The PDK used here is ASAP7 with modified .lib files: the timing, capacitance and power values were changed, while the .lef, .gds and wire RC files are unchanged. All results below are for the modified .lib, and differ from what the original PDK gives.

[src/rtl/monitor_uart_tx_if.sv]
// Bundle between the snapshot monitor and the Nano monitor mux: select out, byte/nibble back.
// Latency: none; this is plain wiring.
// Backpressure: none; the mux is purely combinational.
interface monitor_uart_tx_if;
  logic [2:0] OUT_CTRL;
  logic [7:0] OUT8B;
  logic [3:0] OUT4B;

  // master drives the select and reads the mux data
  modport master (output OUT_CTRL, input OUT8B, input OUT4B);
  // slave is the monitor mux itself
  modport slave  (input OUT_CTRL, output OUT8B, output OUT4B);
endinterface

[src/rtl/monitor_uart_tx.sv]
// Snapshot the monitor mux (status, R word, flags) and stream it as an 8-byte checksummed 8N1 UART frame.
// Latency: TXD start bit begins 10 cycles after START is accepted; frame lasts 80*CLK_DIV cycles.
// Backpressure: none; START is ignored while BUSY, there is no request queue.
module monitor_uart_tx #(
  parameter int CLK_DIV = 163
) (
  input  logic               CLK,
  input  logic               NRST,
  input  logic               START,
  input  logic [2:0]         IDLE_CTRL,
  monitor_uart_tx_if.master  mon,
  output logic               TXD,
  output logic               BUSY,
  output logic               FRAME_DONE
);

  typedef enum logic [2:0] {
    IDLE, CAP_SET, CAP_SMP, TX_START, TX_DATA, TX_STOP
  } state_t;

  localparam logic [9:0] DIV_M1 = 10'(CLK_DIV - 1);

  state_t      state, state_d;
  logic [2:0]  cap_idx, nxt_cap;
  logic [2:0]  byte_idx;
  logic [2:0]  bit_idx, nxt_bit;
  logic [9:0]  bit_cnt;
  logic        tick;
  logic [7:0]  st, fl;
  logic [31:0] r;
  logic [7:0]  chk, cur_byte;
  logic [2:0]  ctrl_q, ctrl_d;
  logic        txd_q, txd_d;
  logic        done_q, done_d;

  // Mux select code for each capture step: status, then R bytes 0..3 (flags ride on OUT4B).
  function automatic logic [2:0] cap_code(input logic [2:0] i);
    case (i)
      3'd0:    cap_code = 3'd0;
      3'd1:    cap_code = 3'd4;
      3'd2:    cap_code = 3'd5;
      3'd3:    cap_code = 3'd6;
      default: cap_code = 3'd7;
    endcase
  endfunction

  assign tick = (bit_cnt == 10'd0);
  assign chk  = st ^ r[7:0] ^ r[15:8] ^ r[23:16] ^ r[31:24] ^ fl;

  // Byte currently on the wire, selected by frame position; header is outside the checksum.
  always_comb begin
    cur_byte = 8'hA5;
    case (byte_idx)
      3'd0: cur_byte = 8'hA5;
      3'd1: cur_byte = st;
      3'd2: cur_byte = r[7:0];
      3'd3: cur_byte = r[15:8];
      3'd4: cur_byte = r[23:16];
      3'd5: cur_byte = r[31:24];
      3'd6: cur_byte = fl;
      default: cur_byte = chk;
    endcase
  end

  // State register.
  always_ff @(posedge CLK or negedge NRST) begin
    if (!NRST) state <= IDLE;
    else       state <= state_d;
  end

  // Next-state logic: capture walk, then start/data/stop per byte until the checksum byte ends.
  always_comb begin
    state_d = state;
    case (state)
      IDLE:     if (START) state_d = CAP_SET;
      CAP_SET:  state_d = CAP_SMP;
      CAP_SMP:  state_d = (cap_idx == 3'd4) ? TX_START : CAP_SET;
      TX_START: if (tick) state_d = TX_DATA;
      TX_DATA:  if (tick && bit_idx == 3'd7) state_d = TX_STOP;
      TX_STOP:  if (tick) state_d = (byte_idx == 3'd7) ? IDLE : TX_START;
      default:  state_d = IDLE;
    endcase
  end

  // Output decode: next registered select, next line level and the completion pulse.
  always_comb begin
    case (state)
      IDLE:    nxt_cap = 3'd0;
      CAP_SMP: nxt_cap = cap_idx + 3'd1;
      default: nxt_cap = cap_idx;
    endcase
    if (state == TX_DATA) nxt_bit = tick ? bit_idx + 3'd1 : bit_idx;
    else                  nxt_bit = 3'd0;

    ctrl_d = 3'b111;
    if (state_d == CAP_SET || state_d == CAP_SMP) ctrl_d = cap_code(nxt_cap);

    case (state_d)
      TX_START: txd_d = 1'b0;
      TX_DATA:  txd_d = cur_byte[nxt_bit];
      default:  txd_d = 1'b1;
    endcase

    done_d = (state == TX_STOP) && (state_d == IDLE);
  end

  // Datapath: capture registers, bit timer and frame position counters.
  always_ff @(posedge CLK or negedge NRST) begin
    if (!NRST) begin
      cap_idx  <= 3'd0;
      byte_idx <= 3'd0;
      bit_idx  <= 3'd0;
      bit_cnt  <= DIV_M1;
      st       <= 8'h00;
      fl       <= 8'h00;
      r        <= 32'h0;
      ctrl_q   <= 3'd0;
      txd_q    <= 1'b1;
      done_q   <= 1'b0;
    end else begin
      cap_idx <= nxt_cap;
      bit_idx <= nxt_bit;
      ctrl_q  <= ctrl_d;
      txd_q   <= txd_d;
      done_q  <= done_d;

      if (state == TX_START || state == TX_DATA || state == TX_STOP)
        bit_cnt <= tick ? DIV_M1 : bit_cnt - 10'd1;
      else
        bit_cnt <= DIV_M1;

      if (state == CAP_SMP)                 byte_idx <= 3'd0;
      else if (state == TX_STOP && tick)    byte_idx <= byte_idx + 3'd1;

      if (state == CAP_SMP) begin
        case (cap_idx)
          3'd0: st <= mon.OUT8B;
          3'd1: begin r[7:0]   <= mon.OUT8B; fl[3:0] <= mon.OUT4B; end
          3'd2: r[15:8]  <= mon.OUT8B;
          3'd3: begin r[23:16] <= mon.OUT8B; fl[7:4] <= mon.OUT4B; end
          default: r[31:24] <= mon.OUT8B;
        endcase
      end
    end
  end

  // Live passthrough while idle keeps the monitor usable when no snapshot is running.
  assign mon.OUT_CTRL = (state == IDLE) ? IDLE_CTRL : ctrl_q;
  assign TXD          = txd_q;
  assign BUSY         = (state != IDLE);
  assign FRAME_DONE   = done_q;

endmodule

[src/flat_wrapper.sv]
// flat-port wrapper written by rule: the top's interface ports become plain ports
module monitor_uart_tx_flat 
#(
  parameter int CLK_DIV = 163
)
  (CLK, NRST, START, IDLE_CTRL, TXD, BUSY, FRAME_DONE, mon_OUT_CTRL, mon_OUT8B, mon_OUT4B);
  monitor_uart_tx_if mon_i ();
  input  logic CLK;
  input  logic NRST;
  input  logic START;
  input  logic [2:0] IDLE_CTRL;
  output logic TXD;
  output logic BUSY;
  output logic FRAME_DONE;
  output wire logic [$bits(mon_i.OUT_CTRL)-1:0] mon_OUT_CTRL;
  input wire logic [$bits(mon_i.OUT8B)-1:0] mon_OUT8B;
  input wire logic [$bits(mon_i.OUT4B)-1:0] mon_OUT4B;
  assign mon_OUT_CTRL = mon_i.OUT_CTRL;
  assign mon_i.OUT8B = mon_OUT8B;
  assign mon_i.OUT4B = mon_OUT4B;
  monitor_uart_tx #(.CLK_DIV(CLK_DIV)) u_core (.CLK(CLK), .NRST(NRST), .START(START), .IDLE_CTRL(IDLE_CTRL), .mon(mon_i), .TXD(TXD), .BUSY(BUSY), .FRAME_DONE(FRAME_DONE));
endmodule
[config.mk]
export PLATFORM = asap7
export DESIGN_NAME = monitor_uart_tx_flat
export DESIGN_NICKNAME = d
export VERILOG_FILES = /design/src/rtl/monitor_uart_tx_if.sv /design/src/rtl/monitor_uart_tx.sv /design/src/flat_wrapper.sv
export SDC_FILE = /design/constraint.sdc
export NUM_CORES = 1
export LEC_CHECK = 0
export BC_NLDM_LIB_FILES = /design/modified/asap7sc7p5t_AO_RVT_FF_nldm_211120.lib /design/modified/asap7sc7p5t_INVBUF_RVT_FF_nldm_220122.lib /design/modified/asap7sc7p5t_OA_RVT_FF_nldm_211120.lib /design/modified/asap7sc7p5t_SIMPLE_RVT_FF_nldm_211120.lib /design/modified/asap7sc7p5t_SEQ_RVT_FF_nldm_220123.lib
export CORE_MARGIN = 1.5
export CORE_UTILIZATION = 57
export CORNER = BC
export CTS_CLUSTER_SIZE = 20
export DETAILED_ROUTE_END_ITERATION = 6
export DONT_BUFFER_PORTS = 1
export GPL_ROUTABILITY_DRIVEN = 0
export PLACE_DENSITY = 0.79
export SETUP_SLACK_MARGIN = 15.0
export SLEW_MARGIN = 5
export SYNTH_ARGS = -nofsm -noshare
export SYNTH_HDL_FRONTEND = slang
export SYNTH_SLANG_ARGS = --single-unit
[constraint.sdc]
# times in ps, capacitances in fF
create_clock -name CLK -period 400 [get_ports CLK]
set_input_delay 80 -clock CLK [delete_from_list [all_inputs] [get_ports CLK]]
set_output_delay 80 -clock CLK [all_outputs]
set_load 2 [all_outputs]
[asap7_excerpts/config.mk]
# Some lines of asap7/config.mk
# The design's config.mk overrides what is set with ?=.
export DONT_USE_CELLS          = *x1p*_ASAP7* *xp*_ASAP7*
export DONT_USE_CELLS          += SDF* ICG*
export MIN_ROUTING_LAYER       ?= M2
export MIN_CLK_ROUTING_LAYER   ?= M4
export MAX_ROUTING_LAYER       ?= M7
[asap7_excerpts/tech.lef]
# Some lines of asap7/lef/asap7_tech_1x_201209.lef
LAYER M1
  TYPE ROUTING ;
  DIRECTION VERTICAL ;
  PITCH 0.036 ;
  WIDTH 0.018 ;
END M1
LAYER M2
  TYPE ROUTING ;
  DIRECTION HORIZONTAL ;
  WIDTH 0.018 ;
  PITCH 0.045 0.036 ;
END M2
LAYER M3
  TYPE ROUTING ;
  DIRECTION VERTICAL ;
  PITCH 0.036 ;
  WIDTH 0.018 ;
END M3
LAYER M4
  TYPE ROUTING ;
  DIRECTION HORIZONTAL ;
  PITCH 0.048 ;
  WIDTH 0.024 ;
END M4
LAYER M5
  TYPE ROUTING ;
  DIRECTION VERTICAL ;
  PITCH 0.048 ;
  WIDTH 0.024 ;
END M5
LAYER M6
  TYPE ROUTING ;
  DIRECTION HORIZONTAL ;
  PITCH 0.064 ;
  WIDTH 0.032 ;
END M6
LAYER M7
  TYPE ROUTING ;
  DIRECTION VERTICAL ;
  PITCH 0.064 ;
  WIDTH 0.032 ;
  TYPE ROUTING ;
  DIRECTION VERTICAL ;
END M7
# Some lines of asap7/lef/asap7sc7p5t_28_R_1x_220121a.lef
SITE asap7sc7p5t
  CLASS CORE ;
  SIZE 0.054 BY 0.270 ;
END asap7sc7p5t
[asap7_excerpts/setRC.tcl]
# Some lines of asap7/setRC.tcl
# Resistance in kohm and capacitance in fF, per um of wire. Final timing uses extracted values instead.
set_layer_rc -layer M2 -resistance 4.62311E-02 -capacitance 1.84542E-01
set_layer_rc -layer M3 -resistance 3.63251E-02 -capacitance 1.53955E-01
set_layer_rc -layer M4 -resistance 2.03083E-02 -capacitance 1.89434E-01
set_layer_rc -layer M5 -resistance 1.93005E-02 -capacitance 1.71593E-01
set_layer_rc -layer M6 -resistance 1.18619E-02 -capacitance 1.76146E-01
set_layer_rc -layer M7 -resistance 1.25311E-02 -capacitance 1.47030E-01
set_wire_rc -signal -resistance 3.23151E-02 -capacitance 1.73323E-01
set_wire_rc -clock -resistance 5.13971E-02 -capacitance 1.44549E-01
[asap7_excerpts/modified/cells.lib]
/* modified .lib (not the original values) */
/* Excerpt of the modified library that the flow read. Cells: for some kinds of gate, the type with
   the most instances after synthesis of the first run. Some cells of the worst setup path after
   layout of the first run are included. Some of that path's arcs have their delay table, with only
   the index points near the path's slews and loads. Where several tables fit an arc's edges, the
   slowest sets its delay; tables that set no delay on this path are left out. The other tables are
   samples, cut to their first index points. All files have the units and conditions of the first.
   Other cells, attributes and tables are omitted. */
/* /design/modified/asap7sc7p5t_AO_RVT_FF_nldm_211120.lib (modified) */
library (asap7sc7p5t_AO_RVT_FF_nldm_211120) {
  delay_model : table_lookup;
  capacitive_load_unit (1,ff);
  leakage_power_unit : "1pW";
  time_unit : "1ps";
  voltage_unit : "1V";
  nom_voltage : 0.77;
  lu_table_template (delay_template_7x7_x1) {
    variable_1 : input_net_transition;
    variable_2 : total_output_net_capacitance;
  }
  cell (AO21x1_ASAP7_75t_R) {
    area : 0.08748;
    leakage_power () {
      value : 125.483;
    }
    pin (Y) {
      direction : output;
      function : "(A1 * A2) + (B)";
      max_capacitance : 46.08;
      timing () {
        related_pin : "B";
        timing_sense : positive_unate;
        timing_type : combinational;
        when : "(!A1 * A2)";
        cell_fall (delay_template_7x7_x1) {
          index_1 ("5, 10, 20");
          index_2 ("0.72, 1.44");
          values ( \
            "25.1763, 28.8438", \
            "27.0492, 30.7195", \
            "30.558, 34.2648" \
          );
        }
      }
    }
    pin (A1) {
      direction : input;
      capacitance : 0.576607;
      rise_capacitance : 0.576607;
      fall_capacitance : 0.568785;
    }
    pin (A2) {
      direction : input;
      capacitance : 0.589781;
      rise_capacitance : 0.589781;
      fall_capacitance : 0.589621;
    }
    pin (B) {
      direction : input;
      capacitance : 0.590051;
      rise_capacitance : 0.582941;
      fall_capacitance : 0.590051;
    }
  }
}
/* /design/modified/asap7sc7p5t_INVBUF_RVT_FF_nldm_220122.lib (modified) */
library (asap7sc7p5t_INVBUF_RVT_FF_nldm_211120) {
  lu_table_template (delay_template_7x7_x1) {
    variable_1 : input_net_transition;
    variable_2 : total_output_net_capacitance;
  }
  cell (BUFx2_ASAP7_75t_R) {
    area : 0.0729;
    leakage_power () {
      value : 120.9;
    }
    pin (Y) {
      direction : output;
      function : "A";
      max_capacitance : 92.16;
    }
    pin (A) {
      direction : input;
      capacitance : 0.582812;
      rise_capacitance : 0.582812;
      fall_capacitance : 0.582473;
    }
  }
  cell (BUFx6f_ASAP7_75t_R) {
    area : 0.1458;
    pin (Y) {
      direction : output;
      function : "A";
      max_capacitance : 184.32;
      timing () {
        related_pin : "A";
        timing_sense : positive_unate;
        timing_type : combinational;
        cell_fall (delay_template_7x7_x1) {
          index_1 ("40, 80");
          index_2 ("5.76, 11.52, 23.04");
          values ( \
            "34.1109, 38.3933, 45.8738", \
            "43.6893, 48.2948, 56.037" \
          );
        }
      }
    }
    pin (A) {
      direction : input;
      capacitance : 1.34649;
      rise_capacitance : 1.34649;
      fall_capacitance : 1.34292;
    }
  }
  cell (INVx1_ASAP7_75t_R) {
    area : 0.04374;
    leakage_power () {
      value : 65.8847;
    }
    pin (Y) {
      direction : output;
      function : "!A";
      max_capacitance : 46.08;
      timing () {
        related_pin : "A";
        timing_sense : negative_unate;
        timing_type : combinational;
        cell_rise (delay_template_7x7_x1) {
          index_1 ("5, 10");
          index_2 ("0.72, 1.44");
          values ( \
            "5.92027, 8.17137", \
            "7.60503, 10.0883" \
          );
        }
      }
    }
    pin (A) {
      direction : input;
      capacitance : 0.895668;
      rise_capacitance : 0.895618;
      fall_capacitance : 0.895668;
    }
  }
}
/* /design/modified/asap7sc7p5t_OA_RVT_FF_nldm_211120.lib (modified) */
library (asap7sc7p5t_OA_RVT_FF_nldm_211120) {
  lu_table_template (delay_template_7x7_x1) {
    variable_1 : input_net_transition;
    variable_2 : total_output_net_capacitance;
  }
  power_lut_template (power_template_7x7_x1) {
    variable_1 : input_transition_time;
    variable_2 : total_output_net_capacitance;
  }
  cell (OA211x2_ASAP7_75t_R) {
    area : 0.11664;
    pin (Y) {
      direction : output;
      function : "(A1 * B * C) + (A2 * B * C)";
      max_capacitance : 92.16;
      timing () {
        related_pin : "A2";
        timing_sense : positive_unate;
        timing_type : combinational;
        cell_fall (delay_template_7x7_x1) {
          index_1 ("5, 10, 20");
          index_2 ("1.44, 2.88");
          values ( \
            "38.0678, 42.8511", \
            "40.2833, 45.0476", \
            "45.5146, 50.2793" \
          );
        }
      }
      timing () {
        related_pin : "C";
        timing_sense : positive_unate;
        timing_type : combinational;
        when : "(A1 * !A2 * B)";
        cell_rise (delay_template_7x7_x1) {
          index_1 ("20, 40");
          index_2 ("1.44, 2.88");
          values ( \
            "38.1734, 43.074", \
            "41.7791, 46.7818" \
          );
        }
      }
    }
    pin (A1) {
      direction : input;
      capacitance : 0.622341;
      rise_capacitance : 0.617135;
      fall_capacitance : 0.622341;
    }
    pin (A2) {
      direction : input;
      capacitance : 0.655982;
      rise_capacitance : 0.655577;
      fall_capacitance : 0.655982;
    }
    pin (B) {
      direction : input;
      capacitance : 0.50257;
      rise_capacitance : 0.50257;
      fall_capacitance : 0.494835;
    }
    pin (C) {
      direction : input;
      capacitance : 0.51435;
      rise_capacitance : 0.51435;
      fall_capacitance : 0.505013;
    }
  }
  cell (OA21x2_ASAP7_75t_R) {
    area : 0.10206;
    leakage_power () {
      value : 316.109;
    }
    pin (Y) {
      direction : output;
      function : "(A1 * B) + (A2 * B)";
      max_capacitance : 92.16;
      internal_power () {
        related_pin : "B";
        when : "(!A1 * A2)";
        rise_power (power_template_7x7_x1) {
          index_1 ("5, 10");
          index_2 ("1.44, 2.88, 5.76");
          values ( \
            "0.236577, 0.247525, 0.259725", \
            "0.230148, 0.24037, 0.253219" \
          );
        }
      }
    }
    pin (A1) {
      direction : input;
      capacitance : 0.711111;
      rise_capacitance : 0.701638;
      fall_capacitance : 0.711111;
    }
    pin (A2) {
      direction : input;
      capacitance : 0.745763;
      rise_capacitance : 0.745763;
      fall_capacitance : 0.745684;
    }
    pin (B) {
      direction : input;
      capacitance : 0.731769;
      rise_capacitance : 0.731769;
      fall_capacitance : 0.72364;
    }
  }
}
/* /design/modified/asap7sc7p5t_SIMPLE_RVT_FF_nldm_211120.lib (modified) */
library (asap7sc7p5t_SIMPLE_RVT_FF_nldm_250407) {
  lu_table_template (delay_template_7x7) {
    variable_1 : input_net_transition;
    variable_2 : total_output_net_capacitance;
  }
  power_lut_template (power_template_7x7) {
    variable_1 : input_transition_time;
    variable_2 : total_output_net_capacitance;
  }
  cell (AND2x2_ASAP7_75t_R) {
    area : 0.08748;
    cell_leakage_power : 255.891;
    leakage_power () {
      value : 255.891;
    }
    pin (Y) {
      direction : output;
      function : "(A * B)";
      max_capacitance : 92.16;
      timing () {
        related_pin : "B";
        timing_sense : positive_unate;
        timing_type : combinational;
        cell_fall (delay_template_7x7) {
          index_1 ("20, 40");
          index_2 ("1.44, 2.88");
          values ( \
            "24.4005, 27.297", \
            "30.6535, 33.7332" \
          );
        }
      }
    }
    pin (A) {
      direction : input;
      capacitance : 0.531595;
      rise_capacitance : 0.531595;
      fall_capacitance : 0.520982;
    }
    pin (B) {
      direction : input;
      capacitance : 0.54239;
      rise_capacitance : 0.541571;
      fall_capacitance : 0.54239;
    }
  }
  cell (NAND2x1_ASAP7_75t_R) {
    area : 0.08748;
    cell_leakage_power : 183.287;
    leakage_power () {
      value : 183.287;
    }
    pin (Y) {
      direction : output;
      function : "(!A) + (!B)";
      max_capacitance : 46.08;
      timing () {
        related_pin : "A";
        timing_sense : negative_unate;
        timing_type : combinational;
        cell_rise (delay_template_7x7) {
          index_1 ("5, 10, 20");
          index_2 ("0.72, 1.44, 2.88");
          values ( \
            "7.59984, 9.56206, 13.3763", \
            "9.2061, 11.18, 15.0203", \
            "12.0484, 14.3971, 18.3887" \
          );
        }
      }
    }
    pin (A) {
      direction : input;
      capacitance : 1.28399;
      rise_capacitance : 1.28399;
      fall_capacitance : 1.24392;
    }
    pin (B) {
      direction : input;
      capacitance : 1.28585;
      rise_capacitance : 1.28394;
      fall_capacitance : 1.28585;
    }
  }
  cell (NOR2x1_ASAP7_75t_R) {
    area : 0.08748;
    cell_leakage_power : 60.5522;
    leakage_power () {
      value : 60.5522;
    }
    pin (Y) {
      direction : output;
      function : "(!A * !B)";
      max_capacitance : 46.08;
      timing () {
        related_pin : "A";
        timing_sense : negative_unate;
        timing_type : combinational;
        cell_rise (delay_template_7x7) {
          index_1 ("5, 10");
          index_2 ("0.72, 1.44, 2.88");
          values ( \
            "8.58054, 10.9695, 15.642", \
            "10.1218, 12.587, 17.2829" \
          );
        }
      }
    }
    pin (A) {
      direction : input;
      capacitance : 1.06765;
      rise_capacitance : 1.0317;
      fall_capacitance : 1.06765;
    }
    pin (B) {
      direction : input;
      capacitance : 1.08211;
      rise_capacitance : 1.08211;
      fall_capacitance : 1.08019;
    }
  }
  cell (OR3x1_ASAP7_75t_R) {
    area : 0.08748;
    cell_leakage_power : 142.701;
    leakage_power () {
      value : 142.701;
    }
    pin (Y) {
      direction : output;
      function : "(A) + (B) + (C)";
      max_capacitance : 46.08;
      timing () {
        related_pin : "A";
        timing_sense : positive_unate;
        timing_type : combinational;
        cell_rise (delay_template_7x7) {
          index_1 ("5, 10, 20");
          index_2 ("0.72, 1.44");
          values ( \
            "17.1751, 20.7537", \
            "19.5946, 23.1777", \
            "22.8994, 26.5341" \
          );
        }
      }
    }
    pin (A) {
      direction : input;
      capacitance : 0.640621;
      rise_capacitance : 0.640621;
      fall_capacitance : 0.639418;
    }
    pin (B) {
      direction : input;
      capacitance : 0.600923;
      rise_capacitance : 0.589431;
      fall_capacitance : 0.600923;
    }
    pin (C) {
      direction : input;
      capacitance : 0.633343;
      rise_capacitance : 0.6205;
      fall_capacitance : 0.633343;
    }
  }
  cell (TIEHIx1_ASAP7_75t_R) {
    area : 0.04374;
    cell_leakage_power : 1.95455;
    leakage_power () {
      value : 1.95455;
    }
    pin (H) {
      direction : output;
      function : "1";
    }
  }
  cell (XNOR2x2_ASAP7_75t_R) {
    area : 0.16038;
    cell_leakage_power : 362.758;
    leakage_power () {
      value : 362.758;
    }
    pin (Y) {
      direction : output;
      function : "(A * B) + (!A * !B)";
      max_capacitance : 92.16;
      timing () {
        related_pin : "A";
        timing_sense : non_unate;
        timing_type : combinational;
        cell_rise (delay_template_7x7) {
          index_1 ("5, 10");
          index_2 ("1.44, 2.88, 5.76");
          values ( \
            "21.5647, 23.9228, 28.1564", \
            "22.7663, 25.13, 29.3594" \
          );
        }
      }
      internal_power () {
        related_pin : "B";
        rise_power (power_template_7x7) {
          index_1 ("5, 10");
          index_2 ("1.44, 2.88");
          values ( \
            "1.47345, 1.4967", \
            "1.45937, 1.48123" \
          );
        }
      }
    }
    pin (A) {
      direction : input;
      capacitance : 1.32033;
      rise_capacitance : 1.31251;
      fall_capacitance : 1.32033;
    }
    pin (B) {
      direction : input;
      capacitance : 1.23749;
      rise_capacitance : 1.23749;
      fall_capacitance : 1.12022;
    }
  }
}
/* /design/modified/asap7sc7p5t_SEQ_RVT_FF_nldm_220123.lib (modified) */
library (asap7sc7p5t_SEQ_RVT_FF_nldm_220123) {
  lu_table_template (delay_template_7x7) {
    variable_1 : input_net_transition;
    variable_2 : total_output_net_capacitance;
  }
  power_lut_template (passive_power_template_7x1) {
    variable_1 : input_transition_time;
  }
  cell (DFFASRHQNx1_ASAP7_75t_R) {
    area : 0.37908;
    leakage_power () {
      value : 331.768;
    }
    pin (QN) {
      direction : output;
      function : "IQN";
      max_capacitance : 46.08;
      timing () {
        related_pin : "CLK";
        timing_sense : non_unate;
        timing_type : rising_edge;
        cell_fall (delay_template_7x7) {
          index_1 ("20, 40, 80");
          index_2 ("2.88, 5.76");
          values ( \
            "75.6267, 89.8804", \
            "81.7503, 96.0156", \
            "89.9078, 104.167" \
          );
        }
      }
    }
    pin (CLK) {
      direction : input;
      capacitance : 0.679255;
      rise_capacitance : 0.679255;
      fall_capacitance : 0.678993;
      internal_power () {
        when : "(!D * !RESETN * !SETN * !QN)";
        rise_power (passive_power_template_7x1) {
          index_1 ("5, 10");
          values ( \
            "0.36126, 0.356033" \
          );
        }
      }
    }
    pin (D) {
      direction : input;
      capacitance : 0.841629;
      rise_capacitance : 0.841629;
      fall_capacitance : 0.83769;
    }
    pin (RESETN) {
      direction : input;
      capacitance : 1.08393;
      rise_capacitance : 1.08393;
      fall_capacitance : 1.08041;
    }
    pin (SETN) {
      direction : input;
      capacitance : 1.57202;
      rise_capacitance : 1.56885;
      fall_capacitance : 1.57202;
    }
    ff (IQN,IQNN) {
      clear : "!SETN";
      clocked_on : "CLK";
      next_state : "!D";
      preset : "!RESETN";
    }
  }
}
Results with the modified .lib:
== Yosys cells after proc, flatten, opt, wreduce, memory -nomap -nowiden ==
Cells that the tools add are included.
Word-level totals
  flip-flop bits (word level): 75
  logic and storage cells: 91
Operators by class
  reduce and logical (&&, ||, !) cells: 20
  equality and inequality tests: 24
  bitwise gates (word level): 6
  add/sub/neg operators: 4
  multiplexer cells: 21
  order comparisons: 1
Operator list (count)
  8-bit one-hot mux with 7 select lines: 1
  8-bit bitwise XOR: 5
  3-bit by 2-bit equality test with 1-bit output, second input constant: 10
  3-bit two-way mux: 10
  3-bit equality test, second input constant: 9
  10-bit two-way mux: 2
  3-bit one-hot mux with 6 select lines: 1
  3-bit by 1-bit equality test with 1-bit output, second input constant: 5
  3-bit logical NOT: 5
  3-bit one-hot mux with 4 select lines: 1
  10-bit logical NOT: 1
  2-bit AND reduction: 5
  10-bit by 1-bit subtractor with 10-bit output, second input constant: 1
  3-bit by 1-bit adder with 3-bit output, second input constant: 3
  3-bit one-hot mux with 2 select lines: 1
  3-bit by 4-bit less-than comparator with 1-bit output, second input constant: 1
  2-bit two-way mux: 2
  4-bit OR reduction: 1
  1-bit binary-select mux with 3-bit select: 1
  1-bit logical AND: 3
  1-bit logical OR: 3
  3-bit nonzero test: 1
  1-bit one-hot mux with 2 select lines: 1
  2-bit nonzero test: 1
  2 further kinds: 2

== Depth between registers and ports, before layout ==
Gate-level depths: netlist of the first run.
  depth after elaboration: 9
  mapped depth: 9
  depth with buffers taken out: 7

== Worst setup path after synthesis of the first run ==
Ideal clock, no wire load.
  path type: reg-to-reg
  start point: register u_core.byte_idx[2]
  end point: register u_core.txd_q (netlist: u_core.TXD)
  setup slack: 12.5 ps
  arrival time: 364.8 ps
  data required time: 377.3 ps
  clock period less this slack: 387.5 ps
  stages on the path, launching flop included: 10
  cells stage by stage: DFFASRHQNx1 -> BUFx2 -> INVx1 -> BUFx2 -> BUFx2 -> AO21x1 -> OA211x2 -> OA211x2 -> AOI211x1 -> OA211x2
On the way
  cells in the longest elaborated chain, start to end: 6
  elaborated cells between the ends (all ways): 17
RTL lines
  from (decl): line monitor_uart_tx.sv:25  | logic [2:0] byte_idx;
  from (signal assigned): line monitor_uart_tx.sv:133  | else if (state == TX_STOP && tick) byte_idx <= byte_idx + 3'd1;
  3-bit equality test: line monitor_uart_tx.sv:80  | TX_STOP: if (tick) state_d = (byte_idx == 3'd7) ? IDLE : TX_START;
  2-bit two-way mux: line monitor_uart_tx.sv:80
  3-bit two-way mux: line monitor_uart_tx.sv:80
  3-bit one-hot mux with 6 select lines: line monitor_uart_tx.sv:74  | case (state)
  3-bit equality test / 3-bit by 2-bit equality test with 1-bit output (equally long branches): line monitor_uart_tx.sv:98  | case (state_d)
  1-bit one-hot mux with 2 select lines *: line monitor_uart_tx.sv:98
  named net u_core.txd_d: line monitor_uart_tx.sv:33  | logic txd_q, txd_d;
  to (signal assigned): line monitor_uart_tx.sv:124  | txd_q <= txd_d;
  to (decl): line monitor_uart_tx.sv:33
The timed path passes the listed nets; every way through them passes the cells marked *. The select of a mux whose other input is x is not followed.
A chain may end at the register's enable or synchronous reset.

== Worst setup path after layout of the first run ==
  start point: register u_core.byte_idx[0]
  end point: register u_core.txd_q (netlist: u_core.TXD)
Same word-level chain as after synthesis.

== Cells and area after synthesis of the first run, for the excerpt's cell types ==
Cells by type
  DFFASRHQNx1: count 75, area 28.431 um^2
  NAND2x1: count 50, area 4.374 um^2
  OA21x2: count 47, area 4.797 um^2
  XNOR2x2: count 39, area 6.255 um^2
  AO21x1: count 37, area 3.237 um^2
  OR3x1: count 33, area 2.887 um^2
  BUFx2: count 26, area 1.895 um^2
  NOR2x1: count 24, area 2.100 um^2
  AND2x2: count 20, area 1.750 um^2
  INVx1: count 19, area 0.831 um^2
  OA211x2: count 12, area 1.400 um^2
  BUFx6f: count 2, area 0.292 um^2
  TIEHIx1: count 1, area 0.044 um^2
  types not in the excerpt (16): count 64, area 7.742 um^2
  all cells: count 449, area 66.033 um^2

== Worst setup path after layout of the first run, arc by arc ==
Extracted parasitics: loads include the wires, and delays are computed at the effective capacitance, not at the whole load.
Launch
  path type: reg-to-reg
  launch clock arrival: 73.8 ps
Arc by arc
  DFFASRHQNx1: timing arc CLK to QN, edge in and out rise to fall, input wire delay 0.0 ps, slew at the input 28.8 ps, load capacitance 3.23 fF, cell delay 80.0 ps, output arrival 153.7 ps
  BUFx6f: timing arc A to Y, edge in and out fall to fall, input wire delay 0.1 ps, slew at the input 42.9 ps, load capacitance 9.57 fF, cell delay 37.3 ps, output arrival 191.1 ps
  AND2x2: timing arc B to Y, edge in and out fall to fall, input wire delay 0.7 ps, slew at the input 20.2 ps, load capacitance 0.63 fF, cell delay 22.8 ps, output arrival 214.6 ps
  AO21x1: timing arc B to Y, edge in and out fall to fall, input wire delay 0.0 ps, slew at the input 8.6 ps, load capacitance 0.71 fF, cell delay 26.4 ps, output arrival 241.1 ps
  OA211x2: timing arc A2 to Y, edge in and out fall to fall, input wire delay 0.1 ps, slew at the input 13.5 ps, load capacitance 0.66 fF, cell delay 39.5 ps, output arrival 280.7 ps
  OA211x2: timing arc C to Y, edge in and out fall to fall, input wire delay 0.1 ps, slew at the input 15.7 ps, load capacitance 0.73 fF, cell delay 49.7 ps, output arrival 330.5 ps
  AO32x1: timing arc B2 to Y, edge in and out fall to fall, input wire delay 0.1 ps, slew at the input 15.9 ps, load capacitance 1.62 fF, cell delay 45.6 ps, output arrival 376.2 ps
  OAI21x1: timing arc A1 to Y, edge in and out fall to rise, input wire delay 0.2 ps, slew at the input 22.1 ps, load capacitance 0.59 fF, cell delay 19.7 ps, output arrival 396.1 ps
  OA211x2: timing arc C to Y, edge in and out rise to rise, input wire delay 0.0 ps, slew at the input 22.7 ps, load capacitance 1.02 fF, cell delay 37.2 ps, output arrival 433.4 ps
At the end point
  arrival time: 433.5 ps
  data required time: 454.9 ps
  setup slack: 21.4 ps

Results with the modified .lib:
==> flow_metrics.env, run 1 <==
export IMPL_ir_drop_mv=11.9
export IMPL_post_route_min_period_ps=379
export IMPL_ys_warn_count=1
export IMPL_crit_fanout=11
export IMPL_skew_ps=4.99
export IMPL_grt_use_total_pct=7.68
export IMPL_pwr_share_seq_pct=32.1
export IMPL_cp_required_ps=455
export IMPL_path_clk_slew_ps=29
export IMPL_worst_slack_ps=21.4
export IMPL_m3_length_um=599
export IMPL_p_switching_mw=0.613
export IMPL_die_h_um=13.8
export IMPL_yosys_top_cells_area="DFFASRHQNx1, XNOR2x2, OA21x2"
export IMPL_internal_power_mw=1.28
export IMPL_viasPerCell=7.06
export IMPL_combPwrFrac_pct=56.0
export IMPL_drive_gt1_share_pct=34.9
export IMPL_layout_common_cells="DFFASRHQNx1, TIEHIx1, NAND2x1"
export IMPL_synth_xor_area_share_pct=11.9
export IMPL_finalSetupTns_ps=0
export IMPL_clock_fmax_ghz=2.64
export IMPL_grt_max_degree=76
export IMPL_ys_types=29
export IMPL_swShare_pct=32.4
export IMPL_dr_pass1_iters=4
export IMPL_initial_core_util_pct=58.4
export IMPL_dieArea_um2=189
export IMPL_post_place_ws_ps=25.6
export IMPL_async_flop_share_pct=100
export IMPL_fin_crit_sh_pct=94.7
export IMPL_setup_worst_path_start_class="flop"
export IMPL_synth_fa_ha_area_share_pct=0
export IMPL_setup_viol=0
export IMPL_min_path_cells=1
export IMPL_holdWs_ps=5.94
export IMPL_dpl_cell_count=589
export IMPL_tightest_slew_ps=181
export IMPL_numPortBuffers=0
export IMPL_dr_wl_m4_um=101
export IMPL_rsz0062_at_grt="true"
export IMPL_hold_path_class="in2reg"
export IMPL_clock_sinks=75
export IMPL_synth_compound_area_share_pct=18.0
export IMPL_final_hold_violation_count=0
export IMPL_drv_slew=0
export IMPL_end_kind="flop"
export IMPL_initialDrtViolationCount=129
export IMPL_htree_levels=3
export IMPL_yosysTopAreaCellShare_pct=43.1
export IMPL_grt_pass1_wl_mm=1.96
export IMPL_synth_area_per_cell_um2=0.147
export IMPL_rr_startpoint="u_core.byte_idx[0]"
export IMPL_coreArea_um2=113
export IMPL_arrival_ps=433
export IMPL_max_cap_violations=0
export IMPL_wl_m2_um=449
export IMPL_syn_area_um2=66.0
export IMPL_path_class="reg2reg"
export IMPL_n_fill_cell=570
export IMPL_ys_seq_area_share_pct=43.1
export IMPL_rr_worst_depth=8
export IMPL_route_detailed_drc=0
export IMPL_antenna_cells=0
export IMPL_ant_nets=0
export IMPL_cellPowerDensity_mw_per_mm2=25500
export IMPL_rows=39
export IMPL_postSynthCellCount=449
export IMPL_power_share_clock_pct=11.9
export IMPL_max_slew_margin_rel_pct=43.5
export IMPL_fin_nets=559
export IMPL_final_cells=623
export IMPL_status="finished, final reports clean"
export IMPL_critPathLaunch="u_core.byte_idx[0]"
export IMPL_first_global_vias=3958
export IMPL_cts_root_buffer="BUFx4"
export IMPL_ys_flop_type="DFFASRHQNx1"
export IMPL_clk_path_buf_depth=2
export IMPL_leakage_nw=85.8
export IMPL_cts_tree="built"
export IMPL_grt_overflow=0
export IMPL_die_w_um=13.8
export IMPL_wl_mm=1.18
export IMPL_num_vias=4398
export IMPL_yosys_area_share_simple_pct=22.3
export IMPL_clock_latency_ps=75
export IMPL_synth_seq_cells=75
export IMPL_dp_hpwl_um=829
export IMPL_ios=24
export IMPL_hold_start="mon_OUT8B[3]"
export IMPL_synth_largest_area_cell="DFFASRHQNx1"
export IMPL_cts_buffers=9
export IMPL_wire_per_inst_um=1.89
export IMPL_synth_comb_area_leader="simple AND/OR/NAND/NOR gates"
export IMPL_syn2layout_area_growth_pct=12.4
## flip-flops by register name, indices dropped and copies added (netlist names)
name,cells
u_core.r,32
u_core.bit_cnt,10
u_core.fl,8
u_core.st,8
u_core.bit_idx,3
u_core.byte_idx,3
u_core.cap_idx,3
u_core.ctrl_q,3
u_core.state,3
u_core.FRAME_DONE,1
u_core.TXD,1
## routing by layer
layer | track usage [%] | vias to the layer above | share of wire [%]
M1 | - | 1630 | -
M2 | 18.0 | 2511 | 38
M3 | 15.5 | 237 | 51
M4 | 1.85 | 20 | 8.6
M5 | 2.21 | 0 | 2.2
M6 | 0 | 0 | 0
M7 | 0 | - | 0
## cells by family after synthesis
| group | Yosys count |
|---|---|
| other cells | 1 |
| flops | 75 |
| compound gates | 114 |
| xor+xnor | 49 |
| simple gates | 162 |
| buf+inv | 48 |
## power groups by stage
stage	Clock [mW]	Combinational, mW	Sequential, mW
2_1_floorplan	0	0.993	0.590
3_3_place_gp	0	1.02	0.619
3_5_place_dp	0	1.03	0.620
4_1_cts	0.225	1.05	0.608
5_1_grt	0.236	1.09	0.616
6_report	0.224	1.06	0.607
## cell type report
class / instances / area (µm²) / area share [%]
multi-input combinational: 325 / 34.6 / 46.6
sequential: 75 / 28.4 / 38.3
timing repair buffer: 36 / 3.31 / 4.46
tie: 75 / 3.28 / 4.42
tap: 78 / 2.27 / 3.07
clock buffer: 12 / 1.33 / 1.79
inverter: 19 / 0.846 / 1.14
clock inverter: 3 / 0.175 / 0.236
## synth_stat cells, types with 4 or more instances
library cell	n
INVx1	19
XNOR2x2	39
NAND2x1	50
OR4x1	10
XOR2x2	10
OAI21x1	6
BUFx2	26
AOI21x1	4
AND3x1	11
AO21x1	37
OA21x2	47
OR2x2	5
AND2x2	20
DFFASRHQNx1	75
AND4x1	6
OA211x2	12
OR3x1	33
NOR2x1	24
## metrics by stage
stage	area [µm²]	power, mW	util (%)
global placement	70.9	1.64	62.6
detailed placement	70.9	1.65	62.6
finish	74.2	1.89	65.6
floorplan	69.3	1.58	-
global route	74.2	1.95	65.6
CTS	73.0	1.88	64.5
## timing repair
action,CTS,global route
hold buffers,2,8
endpoints found under the hold margin,76,10
setup buffers,4,5
setup endpoints to repair,3,7
## critical path, cell delays in order (launching register included)
cell,delay [ps]
DFFASRHQNx1,80
BUFx6f,37
AND2x2,23
AO21x1,26
OA211x2,40
OA211x2,50
AO32x1,46
OAI21x1,20
OA211x2,37
## worst paths after layout
path	endpoint	slack, ps
min reg2reg	u_core.bit_cnt[9]	60
min	u_core.st[3]	6
max	u_core.TXD	21
max in group asynchronous	u_core.TXD	310
max reg2reg	u_core.TXD	21
min in group asynchronous	u_core.bit_cnt[4]	11
No activity file was read; power rests on OpenSTA's default activity.
==> inputs of run 2 (changes only) <==
--- a/config.mk
+++ b/config.mk
@@ -6,14 +6,16 @@
 export NUM_CORES = 1
 export LEC_CHECK = 0
 export BC_NLDM_LIB_FILES = /design/modified/asap7sc7p5t_AO_RVT_FF_nldm_211120.lib /design/modified/asap7sc7p5t_INVBUF_RVT_FF_nldm_220122.lib /design/modified/asap7sc7p5t_OA_RVT_FF_nldm_211120.lib /design/modified/asap7sc7p5t_SIMPLE_RVT_FF_nldm_211120.lib /design/modified/asap7sc7p5t_SEQ_RVT_FF_nldm_220123.lib
+export CELL_PAD_IN_SITES_DETAIL_PLACEMENT = 0
+export CELL_PAD_IN_SITES_GLOBAL_PLACEMENT = 1
 export CORE_MARGIN = 1.5
-export CORE_UTILIZATION = 57
+export CORE_UTILIZATION = 56
 export CORNER = BC
 export CTS_CLUSTER_SIZE = 20
 export DETAILED_ROUTE_END_ITERATION = 6
 export DONT_BUFFER_PORTS = 1
 export GPL_ROUTABILITY_DRIVEN = 0
-export PLACE_DENSITY = 0.79
+export PLACE_DENSITY_LB_ADDON = 0.1
 export SETUP_SLACK_MARGIN = 15.0
 export SLEW_MARGIN = 5
 export SYNTH_ARGS = -nofsm -noshare
==> constraint.sdc (replaced) <==
# times in ps, capacitances in fF
create_clock -name CLK -period 450 [get_ports CLK]
set_input_delay 90 -clock CLK [delete_from_list [all_inputs] [get_ports CLK]]
set_output_delay 90 -clock CLK [all_outputs]
set_load 2 [all_outputs]
Results with the modified .lib:
==> run 2 against run 1 <==
Effect of this change: via count decreased by 5.2%; combinational power decreased by 14%; flip-flop and latch count unchanged; cell count decreased by 3.9%; sequential share of layout area increased by 0.85 points; clock skew increased by 0.15 ps; global-route usage about the same; worst hold slack improved by 1.9 ps; first-iteration DRC count decreased by 17%; worst setup slack improved by 21 ps; largest cell class unchanged.
==> flow_metrics.env, run 2 (synthesis results as in run 1) <==
export IMPL_path_class="reg2out"
export IMPL_postPlaceCellArea_um2=70.1
export IMPL_dp_hpwl_um=827
export IMPL_num_vias=4171
export IMPL_largest_reg_flops=32
export IMPL_die_w_um=13.9
export IMPL_final_area_um2=72.6
export IMPL_reg_top3="u_core.r x32, u_core.bit_cnt x10"
export IMPL_cts_hold_buf=1
export IMPL_ant_nets=0
export IMPL_status="finished, final reports clean"
export IMPL_grt_max_degree=76
export IMPL_final_hold_violation_count=0
export IMPL_layout_common_cells="DFFASRHQNx1, TIEHIx1, NAND2x1"
export IMPL_min_path_cells=2
export IMPL_end_kind="output port"
export IMPL_clock_fmax_ghz=2.45
export IMPL_viasPerCell=6.96
export IMPL_ios=24
export IMPL_htree_levels=3
export IMPL_rr_startpoint="u_core.byte_idx[1]"
export IMPL_finalPower_mw=1.74
export IMPL_grt_overflow=0
export IMPL_tightest_slew_ps=248
export IMPL_die_h_um=13.9
export IMPL_wire_per_inst_um=1.96
export IMPL_hold_path_class="in2reg"
export IMPL_final_core_util_pct=63.8
export IMPL_grt_most_used_layer="M2"
export IMPL_syn2layout_area_growth_pct=9.91
export IMPL_m4_usage_pct=1.85
export IMPL_fin_nets=534
export IMPL_skew_ps=5.14
export IMPL_grt_pass1_wl_mm=1.92
export IMPL_clk_path_buf_depth=2
export IMPL_drive_gt1_share_pct=31.5
export IMPL_route_detailed_drc=0
export IMPL_path_clk_slew_ps=33
export IMPL_cts_tree="built"
export IMPL_crit_fanout=10
export IMPL_holdWs_ps=7.83
export IMPL_max_cap_violations=0
export IMPL_initialDrtViolationCount=107
export IMPL_postCtsSetupBuffers=0
export IMPL_clock_latency_ps=77
export IMPL_cts_buffers=9
export IMPL_grt_util_m2_pct=17.2
export IMPL_antenna_cells=0
export IMPL_seq_area_um2=28.4
export IMPL_leakage_nw=82.5
export IMPL_hold_start="mon_OUT8B[5]"
export IMPL_cellPowerDensity_mw_per_mm2=23900
export IMPL_rr_worst_depth=8
export IMPL_ir_drop_mv=12.5
export IMPL_cp_required_ps=360
export IMPL_cts_root_buffer="BUFx4"
export IMPL_grt_use_total_pct=7.65
export IMPL_post_route_min_period_ps=408
export IMPL_arrival_ps=318
export IMPL_setup_viol=0
export IMPL_first_global_vias=3888
export IMPL_fin_crit_sh_pct=90.7
export IMPL_hold_end="u_core.r[29]"
export IMPL_numPortBuffers=0
export IMPL_reg2reg_to="u_core.TXD"
export IMPL_coreArea_um2=114
export IMPL_dieArea_um2=192
export IMPL_finalSetupTns_ps=0
export IMPL_rsz0062_at_grt="false"
export IMPL_drv_slew=0
export IMPL_wl_mm=1.18
export IMPL_dr_pass1_iters=4
export IMPL_setup_worst_path_start_class="flop"
export IMPL_initial_core_util_pct=58.1
export IMPL_max_slew_margin_rel_pct=22.6
export IMPL_top_register="u_core.r"
export IMPL_rows=39
export IMPL_multi_input_area_um2=34.5
export IMPL_r2r_slack_ps=48
export IMPL_grt_use_m3_pct=15.5
export IMPL_clock_sinks=75
export IMPL_n_fill_cell=611
run 2: cell count changes in the layout (fill, tap and decap cells not counted), sizes merged:
cell	previous run	this run
BUF	48	24
run 2: metrics by stage:
stage	setup WS, ps	instances
after floorplan	62.5	523
after global placement	58.1	582
after detailed placement	51.0	582
after CTS	38.8	599
after global routing	28.9	599
final	41.9	599
run 2: final cells by class:
type,instances,share of cell area [%]
Clock buffer,13,2.83
Clock inverter,3,0.281
Inverter,19,1.15
Multi-Input combinational cell,325,47.5
Sequential cell,75,39.2
Tap cell,78,3.13
Tie cell,75,4.52
Timing Repair Buffer,11,1.45
run 2: worst max path at each step:
stage	start	endpoint	depth (start not counted)
floorplan	u_core.byte_idx[2]	u_core.TXD	9
global placement	u_core.bit_cnt[5]	u_core.ctrl_q[2]	7
detailed placement	u_core.bit_cnt[5]	u_core.ctrl_q[2]	7
CTS	u_core.state[1]	mon_OUT_CTRL[2]	3
global route	u_core.state[1]	mon_OUT_CTRL[2]	3
finish	u_core.state[1]	mon_OUT_CTRL[2]	3
run 2: where the power goes:
part / switching (mW) / leakage (nW) / internal [mW]
Sequential: 0.139 / 14.9 / 0.409
Clock: 0.111 / 2.80 / 0.166
Combinational: 0.300 / 64.7 / 0.612
Total: 0.551 / 82.5 / 1.19
run 2: worst max-delay path: stages, from the launching register on:
cell and delay [ps]:
DFFASRHQNx1 103, INVx1 35, OR2x2 58, OA21x2 44
run 2: routing by layer:
metal	share of wire (%)	vias up	wire length (µm)
M7	0	-	0
M6	0	0	0
M5	3.4	0	40
M4	8.0	28	94
M3	50	212	590
M2	38	2350	450
M1	-	1581	-
